### src/rtl/apb_mr_cmd_sequencer.sv
// apb_mr_cmd_sequencer
// Mode-register command sequencer. It arbitrates the per-rank MRW/MRR request
// levels round-robin and issues one MR command at a time. It waits for tMRD
// after an MRW, or for read data after an MRR. It then returns a one-cycle,
// one-hot done pulse for the served rank and type.
// Optional feature: define MR_SEQ_TIMEOUT_EN to bound the MRR read-data wait
// to MRR_TIMEOUT cycles and enable the sticky mrr_err_o flag.
// All outputs are registered. An output changes one clock after the FSM
// decision that drives it.
module apb_mr_cmd_sequencer #(
  parameter int NB_RANK       = 8,
  parameter int MR_ADDR_WIDTH = 8,
  parameter int MR_DATA_WIDTH = 8,
  parameter int TMRD_CYC      = 4,
  parameter int MRR_TIMEOUT   = 64
) (
  input  logic                       pclk_i,
  input  logic                       prst_ni,
  input  logic [NB_RANK-1:0]         rank_mrw_i,
  input  logic [NB_RANK-1:0]         rank_mrr_i,
  input  logic [MR_ADDR_WIDTH-1:0]   mr_addr_i,
  input  logic [MR_DATA_WIDTH-1:0]   mr_wdata_i,
  output logic [NB_RANK-1:0]         mrw_done_status_o,
  output logic [NB_RANK-1:0]         mrr_done_status_o,
  output logic [MR_DATA_WIDTH-1:0]   mrr_rdata_o,
  output logic                       mrr_err_o,
  output logic                       busy_o,
  output logic                       cmd_valid_o,
  input  logic                       cmd_ready_i,
  output logic                       cmd_type_o,
  output logic [$clog2(NB_RANK)-1:0] cmd_rank_o,
  output logic [MR_ADDR_WIDTH-1:0]   cmd_addr_o,
  output logic [MR_DATA_WIDTH-1:0]   cmd_wdata_o,
  input  logic                       rd_valid_i,
  input  logic [MR_DATA_WIDTH-1:0]   rd_data_i
);

  localparam int RW   = $clog2(NB_RANK);
  localparam int CMAX = (TMRD_CYC > MRR_TIMEOUT) ? TMRD_CYC : MRR_TIMEOUT;
  localparam int CW   = $clog2(CMAX + 1);

  typedef enum logic [2:0] {
    S_IDLE     = 3'd0,
    S_ISSUE    = 3'd1,
    S_WAIT_MRD = 3'd2,
    S_WAIT_RD  = 3'd3,
    S_DONE     = 3'd4
  } state_e;

  state_e                   state_q, state_d;
  logic [RW-1:0]            last_q, last_d;
  logic [RW-1:0]            rank_q, rank_d;
  logic                     type_q, type_d;
  logic [MR_ADDR_WIDTH-1:0] addr_q, addr_d;
  logic [MR_DATA_WIDTH-1:0] wdata_q, wdata_d;
  logic [CW-1:0]            cnt_q, cnt_d;
  logic [MR_DATA_WIDTH-1:0] rbuf_q, rbuf_d;
  logic [MR_DATA_WIDTH-1:0] rdata_q, rdata_d;
  logic [NB_RANK-1:0]       srv_mrw_q, srv_mrw_d;
  logic [NB_RANK-1:0]       srv_mrr_q, srv_mrr_d;
  logic [NB_RANK-1:0]       mrw_done_q, mrw_done_d;
  logic [NB_RANK-1:0]       mrr_done_q, mrr_done_d;
  logic                     cmd_valid_q, cmd_valid_d;
  logic                     busy_q, busy_d;
`ifdef MR_SEQ_TIMEOUT_EN
  logic                     to_q, to_d;
  logic                     err_q, err_d;
`endif

  logic [NB_RANK-1:0]       pend_s;
  logic [NB_RANK-1:0]       onehot_s;
  logic                     grant_found_s;
  logic [RW-1:0]            grant_rank_s;
  logic                     grant_mrw_s;
  int                       idx_s;

  // A request is pending until its done pulse. It then stays blocked until the slave drops the level.
  assign pend_s   = (rank_mrw_i & ~srv_mrw_q) | (rank_mrr_i & ~srv_mrr_q);
  assign onehot_s = {{(NB_RANK-1){1'b0}}, 1'b1} << rank_q;

  // Round-robin search starting at the rank after the last grant, wrapping at NB_RANK.
  always_comb begin
    grant_found_s = 1'b0;
    grant_rank_s  = '0;
    idx_s         = 0;
    for (int i = 1; i <= NB_RANK; i++) begin
      idx_s = int'(last_q) + i;
      if (idx_s >= NB_RANK) begin
        idx_s = idx_s - NB_RANK;
      end else begin
        idx_s = idx_s;
      end
      if (!grant_found_s && pend_s[RW'(idx_s)]) begin
        grant_found_s = 1'b1;
        grant_rank_s  = RW'(idx_s);
      end else begin
        grant_found_s = grant_found_s;
      end
    end
  end

  // Within the granted rank an outstanding MRW is served before an MRR.
  assign grant_mrw_s = rank_mrw_i[grant_rank_s] & ~srv_mrw_q[grant_rank_s];

  // State and output registers; reset returns everything to idle with rank 0 first in line.
  always_ff @(posedge pclk_i or negedge prst_ni) begin
    if (!prst_ni) begin
      state_q     <= S_IDLE;
      last_q      <= RW'(NB_RANK - 1);
      rank_q      <= '0;
      type_q      <= 1'b0;
      addr_q      <= '0;
      wdata_q     <= '0;
      cnt_q       <= '0;
      rbuf_q      <= '0;
      rdata_q     <= '0;
      srv_mrw_q   <= '0;
      srv_mrr_q   <= '0;
      mrw_done_q  <= '0;
      mrr_done_q  <= '0;
      cmd_valid_q <= 1'b0;
      busy_q      <= 1'b0;
`ifdef MR_SEQ_TIMEOUT_EN
      to_q        <= 1'b0;
      err_q       <= 1'b0;
`endif
    end else begin
      state_q     <= state_d;
      last_q      <= last_d;
      rank_q      <= rank_d;
      type_q      <= type_d;
      addr_q      <= addr_d;
      wdata_q     <= wdata_d;
      cnt_q       <= cnt_d;
      rbuf_q      <= rbuf_d;
      rdata_q     <= rdata_d;
      srv_mrw_q   <= srv_mrw_d;
      srv_mrr_q   <= srv_mrr_d;
      mrw_done_q  <= mrw_done_d;
      mrr_done_q  <= mrr_done_d;
      cmd_valid_q <= cmd_valid_d;
      busy_q      <= busy_d;
`ifdef MR_SEQ_TIMEOUT_EN
      to_q        <= to_d;
      err_q       <= err_d;
`endif
    end
  end

  // Next-state and next-output logic of the command FSM.
  always_comb begin
    state_d     = state_q;
    last_d      = last_q;
    rank_d      = rank_q;
    type_d      = type_q;
    addr_d      = addr_q;
    wdata_d     = wdata_q;
    cnt_d       = cnt_q;
    rbuf_d      = rbuf_q;
    rdata_d     = rdata_q;
    srv_mrw_d   = srv_mrw_q & rank_mrw_i;
    srv_mrr_d   = srv_mrr_q & rank_mrr_i;
    mrw_done_d  = '0;
    mrr_done_d  = '0;
    cmd_valid_d = 1'b0;
`ifdef MR_SEQ_TIMEOUT_EN
    to_d        = to_q;
    err_d       = err_q;
`endif
    case (state_q)
      S_IDLE: begin
        if (grant_found_s) begin
          rank_d  = grant_rank_s;
          type_d  = ~grant_mrw_s;
          addr_d  = mr_addr_i;
          wdata_d = grant_mrw_s ? mr_wdata_i : '0;
          last_d  = grant_rank_s;
          state_d = S_ISSUE;
        end else begin
          state_d = S_IDLE;
        end
      end
      S_ISSUE: begin
        if (cmd_valid_q && cmd_ready_i) begin
          if (!type_q) begin
            cnt_d   = CW'(TMRD_CYC - 1);
            state_d = S_WAIT_MRD;
          end else begin
            cnt_d   = '0;
`ifdef MR_SEQ_TIMEOUT_EN
            to_d    = 1'b0;
            err_d   = 1'b0;
`endif
            state_d = S_WAIT_RD;
          end
        end else begin
          cmd_valid_d = 1'b1;
        end
      end
      S_WAIT_MRD: begin
        if (cnt_q == '0) begin
          state_d = S_DONE;
        end else begin
          cnt_d = cnt_q - CW'(1);
        end
      end
      S_WAIT_RD: begin
        // Data on the timeout edge wins: it is checked first.
        if (rd_valid_i) begin
          rbuf_d  = rd_data_i;
          state_d = S_DONE;
        end else begin
`ifdef MR_SEQ_TIMEOUT_EN
          // The done pulse lands MRR_TIMEOUT cycles after the handshake.
          if (cnt_q == CW'(MRR_TIMEOUT - 2)) begin
            to_d    = 1'b1;
            state_d = S_DONE;
          end else begin
            cnt_d = cnt_q + CW'(1);
          end
`else
          state_d = S_WAIT_RD;
`endif
        end
      end
      S_DONE: begin
        cnt_d   = '0;
        state_d = S_IDLE;
        if (!type_q) begin
          mrw_done_d = onehot_s;
          srv_mrw_d  = (srv_mrw_q | onehot_s) & rank_mrw_i;
        end else begin
          mrr_done_d = onehot_s;
          srv_mrr_d  = (srv_mrr_q | onehot_s) & rank_mrr_i;
`ifdef MR_SEQ_TIMEOUT_EN
          if (to_q) begin
            err_d = 1'b1;
          end else begin
            rdata_d = rbuf_q;
          end
`else
          rdata_d = rbuf_q;
`endif
        end
      end
      default: begin
        state_d = S_IDLE;
      end
    endcase
    busy_d = (state_d != S_IDLE);
  end

  assign mrw_done_status_o = mrw_done_q;
  assign mrr_done_status_o = mrr_done_q;
  assign mrr_rdata_o       = rdata_q;
  assign busy_o            = busy_q;
  assign cmd_valid_o       = cmd_valid_q;
  assign cmd_type_o        = type_q;
  assign cmd_rank_o        = rank_q;
  assign cmd_addr_o        = addr_q;
  assign cmd_wdata_o       = wdata_q;
`ifdef MR_SEQ_TIMEOUT_EN
  assign mrr_err_o         = err_q;
`else
  assign mrr_err_o         = 1'b0;
`endif

endmodule

### config.mk
export PLATFORM = asap7
export DESIGN_NAME = apb_mr_cmd_sequencer
export DESIGN_NICKNAME = d
export VERILOG_FILES = /design/src/rtl/apb_mr_cmd_sequencer.sv
export SDC_FILE = /design/constraint.sdc
export NUM_CORES = 1
export LEC_CHECK = 0
export ABC_AREA = 1
export BUFFER_PORTS_ARGS = -buffer_cell BUFx4_ASAP7_75t_R
export CAP_MARGIN = 20
export CORE_ASPECT_RATIO = 0.6
export CORE_MARGIN = 3
export CORE_UTILIZATION = 62
export CORNER = BC
export CTS_CLUSTER_SIZE = 40
export DETAILED_ROUTE_END_ITERATION = 10
export PLACE_DENSITY = 0.95
export SYNTH_ARGS = -nofsm -noshare
export SYNTH_HDL_FRONTEND = slang
export SYNTH_SLANG_ARGS = --single-unit
### constraint.sdc
# times in ps, capacitances in fF
create_clock -name pclk_i -period 730 [get_ports pclk_i]
set_clock_uncertainty 20 [all_clocks]
set_input_delay 73 -clock pclk_i [delete_from_list [all_inputs] [get_ports pclk_i]]
set_output_delay 73 -clock pclk_i [all_outputs]
set_load 0.5 [all_outputs]
Word level (Yosys, flattened, before mapping)

Cells that the tools add are included.

Order comparisons: 17
Reduce and logical (&&, ||, !) cells: 23
Add/sub/neg operators: 17
Multiplexer cells: 73
Eq/ne operators: 6
Bitwise gates (word level): 14
Shift-type cells: 1

Operator list:

| cell                                                | count |
|---|---|
| two-way mux 8 bit                                   | 9 |
| two-way mux 3 bit                                   | 19 |
| bitwise AND 8 bit                                   | 6 |
| < comparator 3 x 5 -> 1 bit, second input constant  | 8 |
| binary-select mux 1 bit (select 3 bit)              | 10 |
| two-way mux 1 bit                                   | 30 |
| >= comparator 4 bit, second input constant          | 7 |
| OR 8 bit                                            | 3 |
| subtractor 3 x 1 -> 3 bit, second input constant    | 8 |
| one-hot mux 7 bit (3 select lines)                  | 1 |
| adder 3 x 3 -> 4 bit, second input constant         | 4 |
| NOT 8 bit                                           | 2 |
| two-way mux 7 bit                                   | 2 |
| one-hot mux 3 bit (4 select lines)                  | 1 |
| adder 3 x 2 -> 4 bit, second input constant         | 2 |
| logical AND 1 bit                                   | 8 |
| << shifter 1 x 3 -> 8 bit, first input constant     | 1 |
| logical NOT 1 bit                                   | 7 |
| logical NOT 7 bit                                   | 1 |
| subtractor 7 x 1 -> 7 bit, second input constant    | 1 |
| equality test 3 x 2 -> 1 bit, second input constant | 2 |
| AND reduction 2 bit                                 | 3 |
| nonzero test 3 bit                                  | 2 |
| adder 3 x 4 -> 5 bit, second input constant         | 1 |
| 11 further kinds                                    | 13 |

Flip-flop bits (word level): 83
Logic and storage cells: 166
Output and inout bits: 47
Bits of input ports: 44

Longest topological paths before layout

Gate-level depths: netlist of run 1.

Depth after elaboration: 33
Depth in mapped cells: 20
Depth with buffers taken out: 18

Least setup slack after synthesis of run 1

Ideal clock, no wire load.

Path kind: input to register
Start point: in rank_mrw_i[5]
End point: reg wdata_q[2], in the netlist cmd_wdata_o[2]
Library setup time: 15.0 ps
Cell stages on the path: 16
Required time: 695.0 ps
Slack: 361.3 ps
Path buffers: 0
Data arrival time: 333.7 ps
Cell sequence: NAND2x1 > AOI21x1 > OAI21x1 > AOI21x1 > NOR2x1 > NAND3x2 > NOR3x2 > NAND2x2 > OAI21x1 > NAND2x1 > NAND2x1 > NOR2x2 > OAI21x1 > AOI21x1 > OAI21x1 > NAND2x1

Longest elaborated chain between the ends: 32
Elaborated cells between the ends (all ways): 64
Classes of those cells: mux (45); bitwise (4); reduce/logical (15)

RTL lines:

| what                                                  | line | RTL |
|---|---|---|
| start: declaration                                    | 19   | `input logic [NB_RANK-1:0] rank_mrw_i,` |
| bitwise AND 8 bit                                     | 78   | `assign pend_s = (rank_mrw_i & ~srv_mrw_q) \| (rank_mrr_i & ~srv_mrr_q);` |
| OR 8 bit                                              | 78   |  |
| binary-select mux 1 bit (select 3 bit)                | 93   | `if (!grant_found_s && pend_s[RW'(idx_s)]) begin` |
| two-way mux 1 bit (implied by the code) (2 in series) | 93   |  |
| two-way mux 1 bit                                     | 93   |  |
| logical NOT 1 bit                                     | 93   |  |
| logical AND 1 bit                                     | 93   |  |
| two-way mux 1 bit                                     | 93   |  |
| [15 not listed]                                       | -    |  |
| logical NOT 1 bit                                     | 93   |  |
| logical AND 1 bit                                     | 93   |  |
| two-way mux 3 bit                                     | 93   |  |
| binary-select mux 1 bit (select 3 bit)                | 103  | `assign grant_mrw_s = rank_mrw_i[grant_rank_s] & ~srv_mrw_q[grant_rank_s];` |
| two-way mux 1 bit (implied by the code)               | 103  |  |
| NOT 1 bit                                             | 103  |  |
| bitwise AND 1 bit                                     | 103  |  |
| two-way mux 8 bit                                     | 176  | `wdata_d = grant_mrw_s ? mr_wdata_i : '0;` |
| end signal: assignment                                | 133  | `wdata_q <= wdata_d;` |
| end: declaration                                      | 55   | `logic [MR_DATA_WIDTH-1:0] wdata_q, wdata_d;` |

Parallel ways exist; a longest one is shown, timed or not. The select of a mux whose other input is x is not followed.
A chain may end at the register's enable or synchronous reset.

Worst setup path after layout of run 1

Start point: reg last_q[0]
End point: reg last_q[0]

Longest elaborated chain between the ends: 29
Elaborated cells between the ends (all ways): 87
Classes of those cells: add/sub (16); order compare (8); mux (48); reduce/logical (15)

RTL lines:

| what                                                                    | line   | RTL |
|---|---|---|
| start: declaration                                                      | 51     | `logic [RW-1:0] last_q, last_d;` |
| start signal: assignment                                                | 109    | `last_q <= RW'(NB_RANK - 1);` |
| start signal: assignment                                                | 129    | `last_q <= last_d;` |
| adder 3 x 1 -> 4 bit                                                    | 87     | `idx_s = int'(last_q) + i;` |
| >= comparator 4 bit / subtractor 3 x 1 -> 3 bit (equally long branches) | 88, 89 |  |
| two-way mux 3 bit                                                       | 88     | `if (idx_s >= NB_RANK) begin` |
| binary-select mux 1 bit (select 3 bit)                                  | 93     |  |
| two-way mux 1 bit (implied by the code) (2 in series)                   | 93     |  |
| two-way mux 1 bit                                                       | 93     |  |
| logical NOT 1 bit                                                       | 93     |  |
| logical AND 1 bit                                                       | 93     |  |
| [12 not listed]                                                         | -      |  |
| two-way mux 1 bit                                                       | 93     |  |
| logical NOT 1 bit                                                       | 93     |  |
| logical AND 1 bit                                                       | 93     |  |
| two-way mux 1 bit                                                       | 93     |  |
| logical NOT 1 bit                                                       | 93     |  |
| logical AND 1 bit                                                       | 93     |  |
| two-way mux 1 bit                                                       | 93     |  |
| AND reduction 2 bit (no line)                                           | -      |  |

Parallel ways exist; a longest one is shown, timed or not. The select of a mux whose other input is x is not followed.

==> flow_summary.toml, run 1 <==
[synthesis]
synthAdderAreaFrac_pct = 0
synth_xor_area_share_pct = 0.8958
synth_async_sr_flop_share_pct = 100.0
synth_comb_area_leader = "simple AND/OR/NAND/NOR gates"
synth_seq_area_share_pct = 43.93
dominantRegCellSynth = "DFFASRHQNx1"
synth.distinct_cells = 31
ys_seq_elements = 83
syn_area_per_cell_sq_um = 0.1344
synth_compound_area_share_pct = 20.93
syn-instance-count = 533
synthesis.area_sq_um = 71.62
synth_simple_gate_area_share_pct = 25.88
yosys_warnings = 1

[route]
dr_wl_m3_um = 682
final_antenna_net_count = 0
m4_length_um = 330
routed_wl_mm = 1.626
dr.pass1.iters = 4
viasPerCell = 6.732
num_vias = 5130
drc = 0
top_layer_used = "M6"
wl_per_cell_um = 2.134
wirelength_m2_um = 548
drt_iter0_markers = 90

[worst_setup_path]
cpMostUsedCell = "NOR2x1"
crit_type = "reg2reg"
critPathMaxStageDelay_ps = 91
critPathBufInv = 2
path_depth = 14
worstPathArrival_ps = 568
endpoint_kind = "register"
critPathLaunch = "last_q[0]"
cp.required_ps = 748
slowest_stage = "DFFASRHQNx1"
endpoint = "last_q[0]"
cp_cell_sequence = "INVx2 -> AOI21x1 -> OAI21x1 -> AOI21x1 -> NOR2x1 -> NAND3x2 -> NOR3x2 -> NAND2x2 -> NOR2x1 -> AO21x1 -> NOR2x1 -> INVx1 -> NOR2x1 -> AO21x1"
cp-start-kind = "register"
ff2ff_setup_slack_ps = 180
r2r_start = "last_q[0]"
reg2reg_depth = 14
critPathMaxFanout = 31
crit_family = "simple AND/OR/NAND/NOR gates"
timing.rr.end = "last_q[0]"

[floorplan]
fp.dieH_um = 14.33
rows = 29
ios = 91
die_area_sq_um = 284.7
dieWidth_um = 19.88
start_util_pct = 66.16
core-area_sq_um = 108.2

[timing]
rsz0062_at_grt = "no"
fmax_mhz = 1819
finalHoldViolations = 0
report.final.slew_viol_count = 0
setup-tns-final_ps = 0
relSlewSlack_pct = 37.11
finalSetupViolCount = 0
fin_crit_ps = 549.7
period_share_pct = 75.30
worst_slew_pin_slew_ps = 201.3

[min_path]
hold_path.class = "in2reg"

[clock_network]
cts.path.max_buffers = 2
cts_max_level = 3
ctsHoldBuffers = 0
cts.repair.resized = 0
clk_latency_ps = 50
postCtsSetupBuffers = 0
cts-root-buf = "BUFx4"
numCtsBuffers = 9
clk_pin_slew_ps = 21
cts_sinks = 83
cts_tree = "done"

[run_status]
status = "finished, final reports clean"

[cells_and_area]
nFillCells = 479
register_area_sq_um = 31.46
area_delta_synth_final_pct = 20.95
diodes = 0
nets = 743
multi_input_area_sq_um = 34.16
drive_above_1_share_pct = 23.30

[grt]
grt.overflow.total = 0
grt_pass1_wl_mm = 2.562
grt_pass1_vias = 4805
grt_max_degree = 84
grtUsageTotal_pct = 6.998

[place]
dpl.hpwl_mm = 1.331
routabilityCongestion = 0.5821
io_buffers = 89

[job]
cap_violations = 0
per-stage QoR:
step | cell area, sq um | instances | hold slack (ps) | util (%) | setup WS (ps)
2_1_floorplan | 75.20 | 615 | 26.44 | - | 361.3
3_3_place_gp | 84.53 | 746 | 27.78 | 78.10 | 200.7
3_5_place_dp | 84.53 | 746 | 27.82 | 78.10 | 185.5
4_1_cts | 86.62 | 762 | 15.58 | 80.02 | 183.9
5_1_grt | 86.62 | 762 | 14.95 | 80.02 | 160.1
6_report | 86.62 | 762 | 16.94 | 80.02 | 180.3
cells in the final DEF (no fill, tap or decap), drive strengths merged, types with 2 or more instances in the layout:
cell type | Yosys | final
INV | 100 | 104
AO22 | 2 | 2
XOR2 | 2 | 2
AO21 | 35 | 35
NOR2 | 68 | 68
NAND2 | 61 | 61
OR4 | 3 | 3
AND3 | 5 | 5
BUF | 16 | 100
NOR3 | 10 | 10
OA21 | 26 | 26
DFFASRHQN | 83 | 83
AND4 | 18 | 18
AND2 | 18 | 18
NAND3 | 5 | 5
OAI21 | 36 | 36
XNOR2 | 2 | 2
TIEHI | 1 | 83
AOI21 | 40 | 40
worst min-delay path by stage:
stage | start | endpoint | slack (ps) | depth (start not counted)
4_1_cts | rank_mrr_i[7] | srv_mrr_q[7] | 16 | 2
5_1_grt | rank_mrr_i[7] | srv_mrr_q[7] | 15 | 2
3_3_place_gp | mrr_rdata_o[4] | mrr_rdata_o[4] | 28 | 2
6_report | rank_mrr_i[7] | srv_mrr_q[7] | 17 | 2
3_5_place_dp | mrr_rdata_o[7] | mrr_rdata_o[7] | 28 | 2
2_1_floorplan | cnt_q[6] | cnt_q[6] | 26 | 2
logic make-up (layout without fill, tap and decap cells):
family          count (synthesis)  in the layout
compound gates                140            140
xor+xnor                        4              4
buf+inv                       116            205
flops                          83             83
other cells                     2             84
simple gates                  188            188
routing by layer:
metal  GRT usage, %  vias to the layer above
M7                0                        -
M6                0                        0
M5            2.221                        6
M4            5.199                       66
M3            11.90                      435
M2            15.37                     2689
M1                -                     1934
worst reg2reg max path, delay by kind of cell (launching register included):
family                 cells  stage delay, ps
buffers and inverters      2             128
DFF                        1              91
and+or+nand+nor            7             207
AOI/OAI and AO/OA          5              93
state kept, by name, indices dropped and copies added, names as in the netlist:
name               flops
busy_o                 1
srv_mrw_q              8
cnt_q                  7
cmd_rank_o             3
mrw_done_status_o      8
state_q                3
cmd_wdata_o            8
mrr_done_status_o      8
cmd_addr_o             8
rbuf_q                 8
srv_mrr_q              8
cmd_type_o             1
last_q                 3
cmd_valid_o            1
mrr_rdata_o            8
synth_stat cells, types with 5 or more instances:
master	instances	area, sq um
INVx1	97	4.243
AO21x1	35	3.062
NOR3x1	8	1.283
AND3x1	5	0.4374
DFFASRHQNx1	83	31.46
BUFx2	11	0.8019
AND4x1	18	1.837
AOI21x1	40	4.666
NAND2x1	58	5.074
OAI21x1	36	4.199
AND2x2	18	1.575
OA21x2	26	2.654
NOR2x1	66	5.774
cell type report:
cell class / instances / share of cell area (%)
multi-input combinational: 332 / 39.44
inverter: 100 / 5.151
sequential: 83 / 36.32
clock inverter: 5 / 0.8079
tap: 58 / 1.953
tie: 84 / 4.242
timing repair buffer: 89 / 10.49
clock buffer: 11 / 1.599
Power of run 1 is not shown: default switching activity piles up to over one toggle a cycle in this logic, so the estimate is an artifact.
==> run 2, diff against run 1 <==
Settings changed: CORE_UTILIZATION 62 to 58, PLACE_DENSITY 0.95 to 0.93.
Clock period 730 ps to 547 ps, I/O delays scaled along.
==> run 2 against run 1 <==
Effect of this change:
- the flow now finishes with violations (negative hold slack)
- sequential share of layout area down 0.85 points
- cell count is 3.9% higher
- fmax is 9.4% higher
- non-clock buffer count is 28 higher
- setup slack lost 140 ps
- worst hold slack lost 25 ps
- global-route usage fell by 0.29 points
- final area rose by 2.4%
- core utilization shrank 3.5 points
- clock-buffer cell count is 2 lower
==> flow_summary.toml, run 2 (synthesized netlist as in run 1, its figures left out) <==
[run_status]
status = "finished, violations left"
failed_checks = "negative hold slack"

[timing]
fmax_mhz = 1990
period_share_pct = 91.89
report.final.slew_viol_count = 0
finalSetupViolCount = 0
finalHoldViolations = 1
relSlewSlack_pct = 28.14
rsz0062_at_grt = "no"
fin_crit_ps = 502.6
setup-tns-final_ps = 0
hold_slack_ps = -7.723
worst_slew_pin_slew_ps = 230.0

[clock_network]
numCtsBuffers = 9
cts_sinks = 83
cts.path.max_buffers = 2
cts_tree = "done"
clk_latency_ps = 50
clk_pin_slew_ps = 22
cts-root-buf = "BUFx4"
cts.repair.resized = 0
postCtsSetupBuffers = 0
cts_max_level = 3

[floorplan]
dieWidth_um = 20.35
die_area_sq_um = 297.2
start_util_pct = 61.79
rows = 30
core-area_sq_um = 115.9
fp.dieH_um = 14.61
ios = 91

[grt]
grtUsageTotal_pct = 6.707
grt_max_degree = 84
grt_pass1_wl_mm = 2.553
grt.overflow.total = 0
grt_pass1_vias = 4892

[worst_setup_path]
cpMostUsedCell = "NOR2x1"
critPathMaxStageDelay_ps = 91
cp_cell_sequence = "INVx2 -> AOI21x1 -> OAI21x1 -> AOI21x1 -> NOR2x1 -> NAND3x2 -> NOR3x2 -> NAND2x2 -> NOR2x1 -> AO21x1 -> NOR2x1 -> INVx1 -> NOR2x1 -> AO21x1"
slowest_stage = "DFFASRHQNx1"
ff2ff_setup_slack_ps = 44
reg2reg_depth = 14
timing.rr.end = "cmd_rank_o[0]"
r2r_start = "last_q[0]"
critPathMaxFanout = 17
crit_type = "reg2reg"
cp.required_ps = 564
cp-start-kind = "register"
endpoint_kind = "register"
worstPathArrival_ps = 519
critPathBufInv = 2
crit_family = "simple AND/OR/NAND/NOR gates"

[place]
io_buffers = 89
routabilityCongestion = 0.6182
dpl.hpwl_mm = 1.352

[job]
cap_violations = 0

[route]
viasPerCell = 6.606
wl_per_cell_um = 2.138
drc = 0
drt_iter0_markers = 209
final_antenna_net_count = 0
num_vias = 5232
routed_wl_mm = 1.693
dr.pass1.iters = 4

[min_path]
hold_path.class = "in2async"

[cells_and_area]
nets = 771
drive_above_1_share_pct = 26.23
layout_commonest_cell = "BUFx4"
mostFrequentLayoutCells = "98 x BUFx4, 97 x INVx1, 83 x DFFASRHQNx1, 83 x TIEHIx1, 66 x NOR2x1"
diodes = 0
area_delta_synth_final_pct = 23.84
nFillCells = 504
[run 2: changes by cell type in the layout (fill, tap and decap cells not counted), sizes merged]
cell     change
BUF         +26
CKINVDC      +1
INV          +1
[run 2: cell type report]
cell class | count | area (sq um) | area share, %
Clock buffer | 9 | 0.9185 | 1.036
Timing Repair Buffer | 117 | 11.15 | 12.58
Multi-Input combinational cell | 332 | 34.16 | 38.52
Tap cell | 60 | 1.750 | 1.973
Clock inverter | 7 | 1.108 | 1.249
Tie cell | 84 | 3.674 | 4.143
Inverter | 100 | 4.461 | 5.030
Sequential cell | 83 | 31.46 | 35.48
[run 2: per-stage QoR]
step | area (sq um) | setup slack, ps | hold slack [ps] | util [%] | std cells
6_report | 88.69 | 44.38 | -7.723 | 76.52 | 792
5_1_grt | 88.69 | 29.56 | -1.449 | 76.52 | 792
4_1_cts | 87.67 | 50.67 | 0.2693 | 75.64 | 778
3_5_place_dp | 84.77 | 53.52 | 27.66 | 73.13 | 750
3_3_place_gp | 84.77 | 65.42 | 27.71 | 73.13 | 750
2_1_floorplan | 75.20 | 179.9 | 8.908 | - | 615
[run 2: what timing repair did]
item                       4_1_cts  5_1_grt
hold buffers                    12       14
hold endpoints to repair        12       14
setup endpoints to repair        0        0
[run 2: worst max path at each step]
stage,start,endpoint,slack (ps),cells past startpoint
2_1_floorplan,last_q[1],cmd_wdata_o[2],180,17
3_3_place_gp,last_q[0],cmd_rank_o[0],65,14
3_5_place_dp,last_q[0],cmd_rank_o[0],54,14
4_1_cts,last_q[0],cmd_rank_o[0],51,14
5_1_grt,last_q[0],cmd_rank_o[0],30,14
6_report,last_q[0],cmd_rank_o[0],44,14
[run 2: routing by layer]
metal  vias to the layer above  GRT usage (%)  wire length [um]
M1                        1990              -                 -
M3                         429          11.89               745
M7                           -              0                 0
M5                           0          1.705                47
M6                           0              0                 0
M2                        2759          14.61               576
M4                          54          4.790               323
Power of run 2 is left out for the same reason.
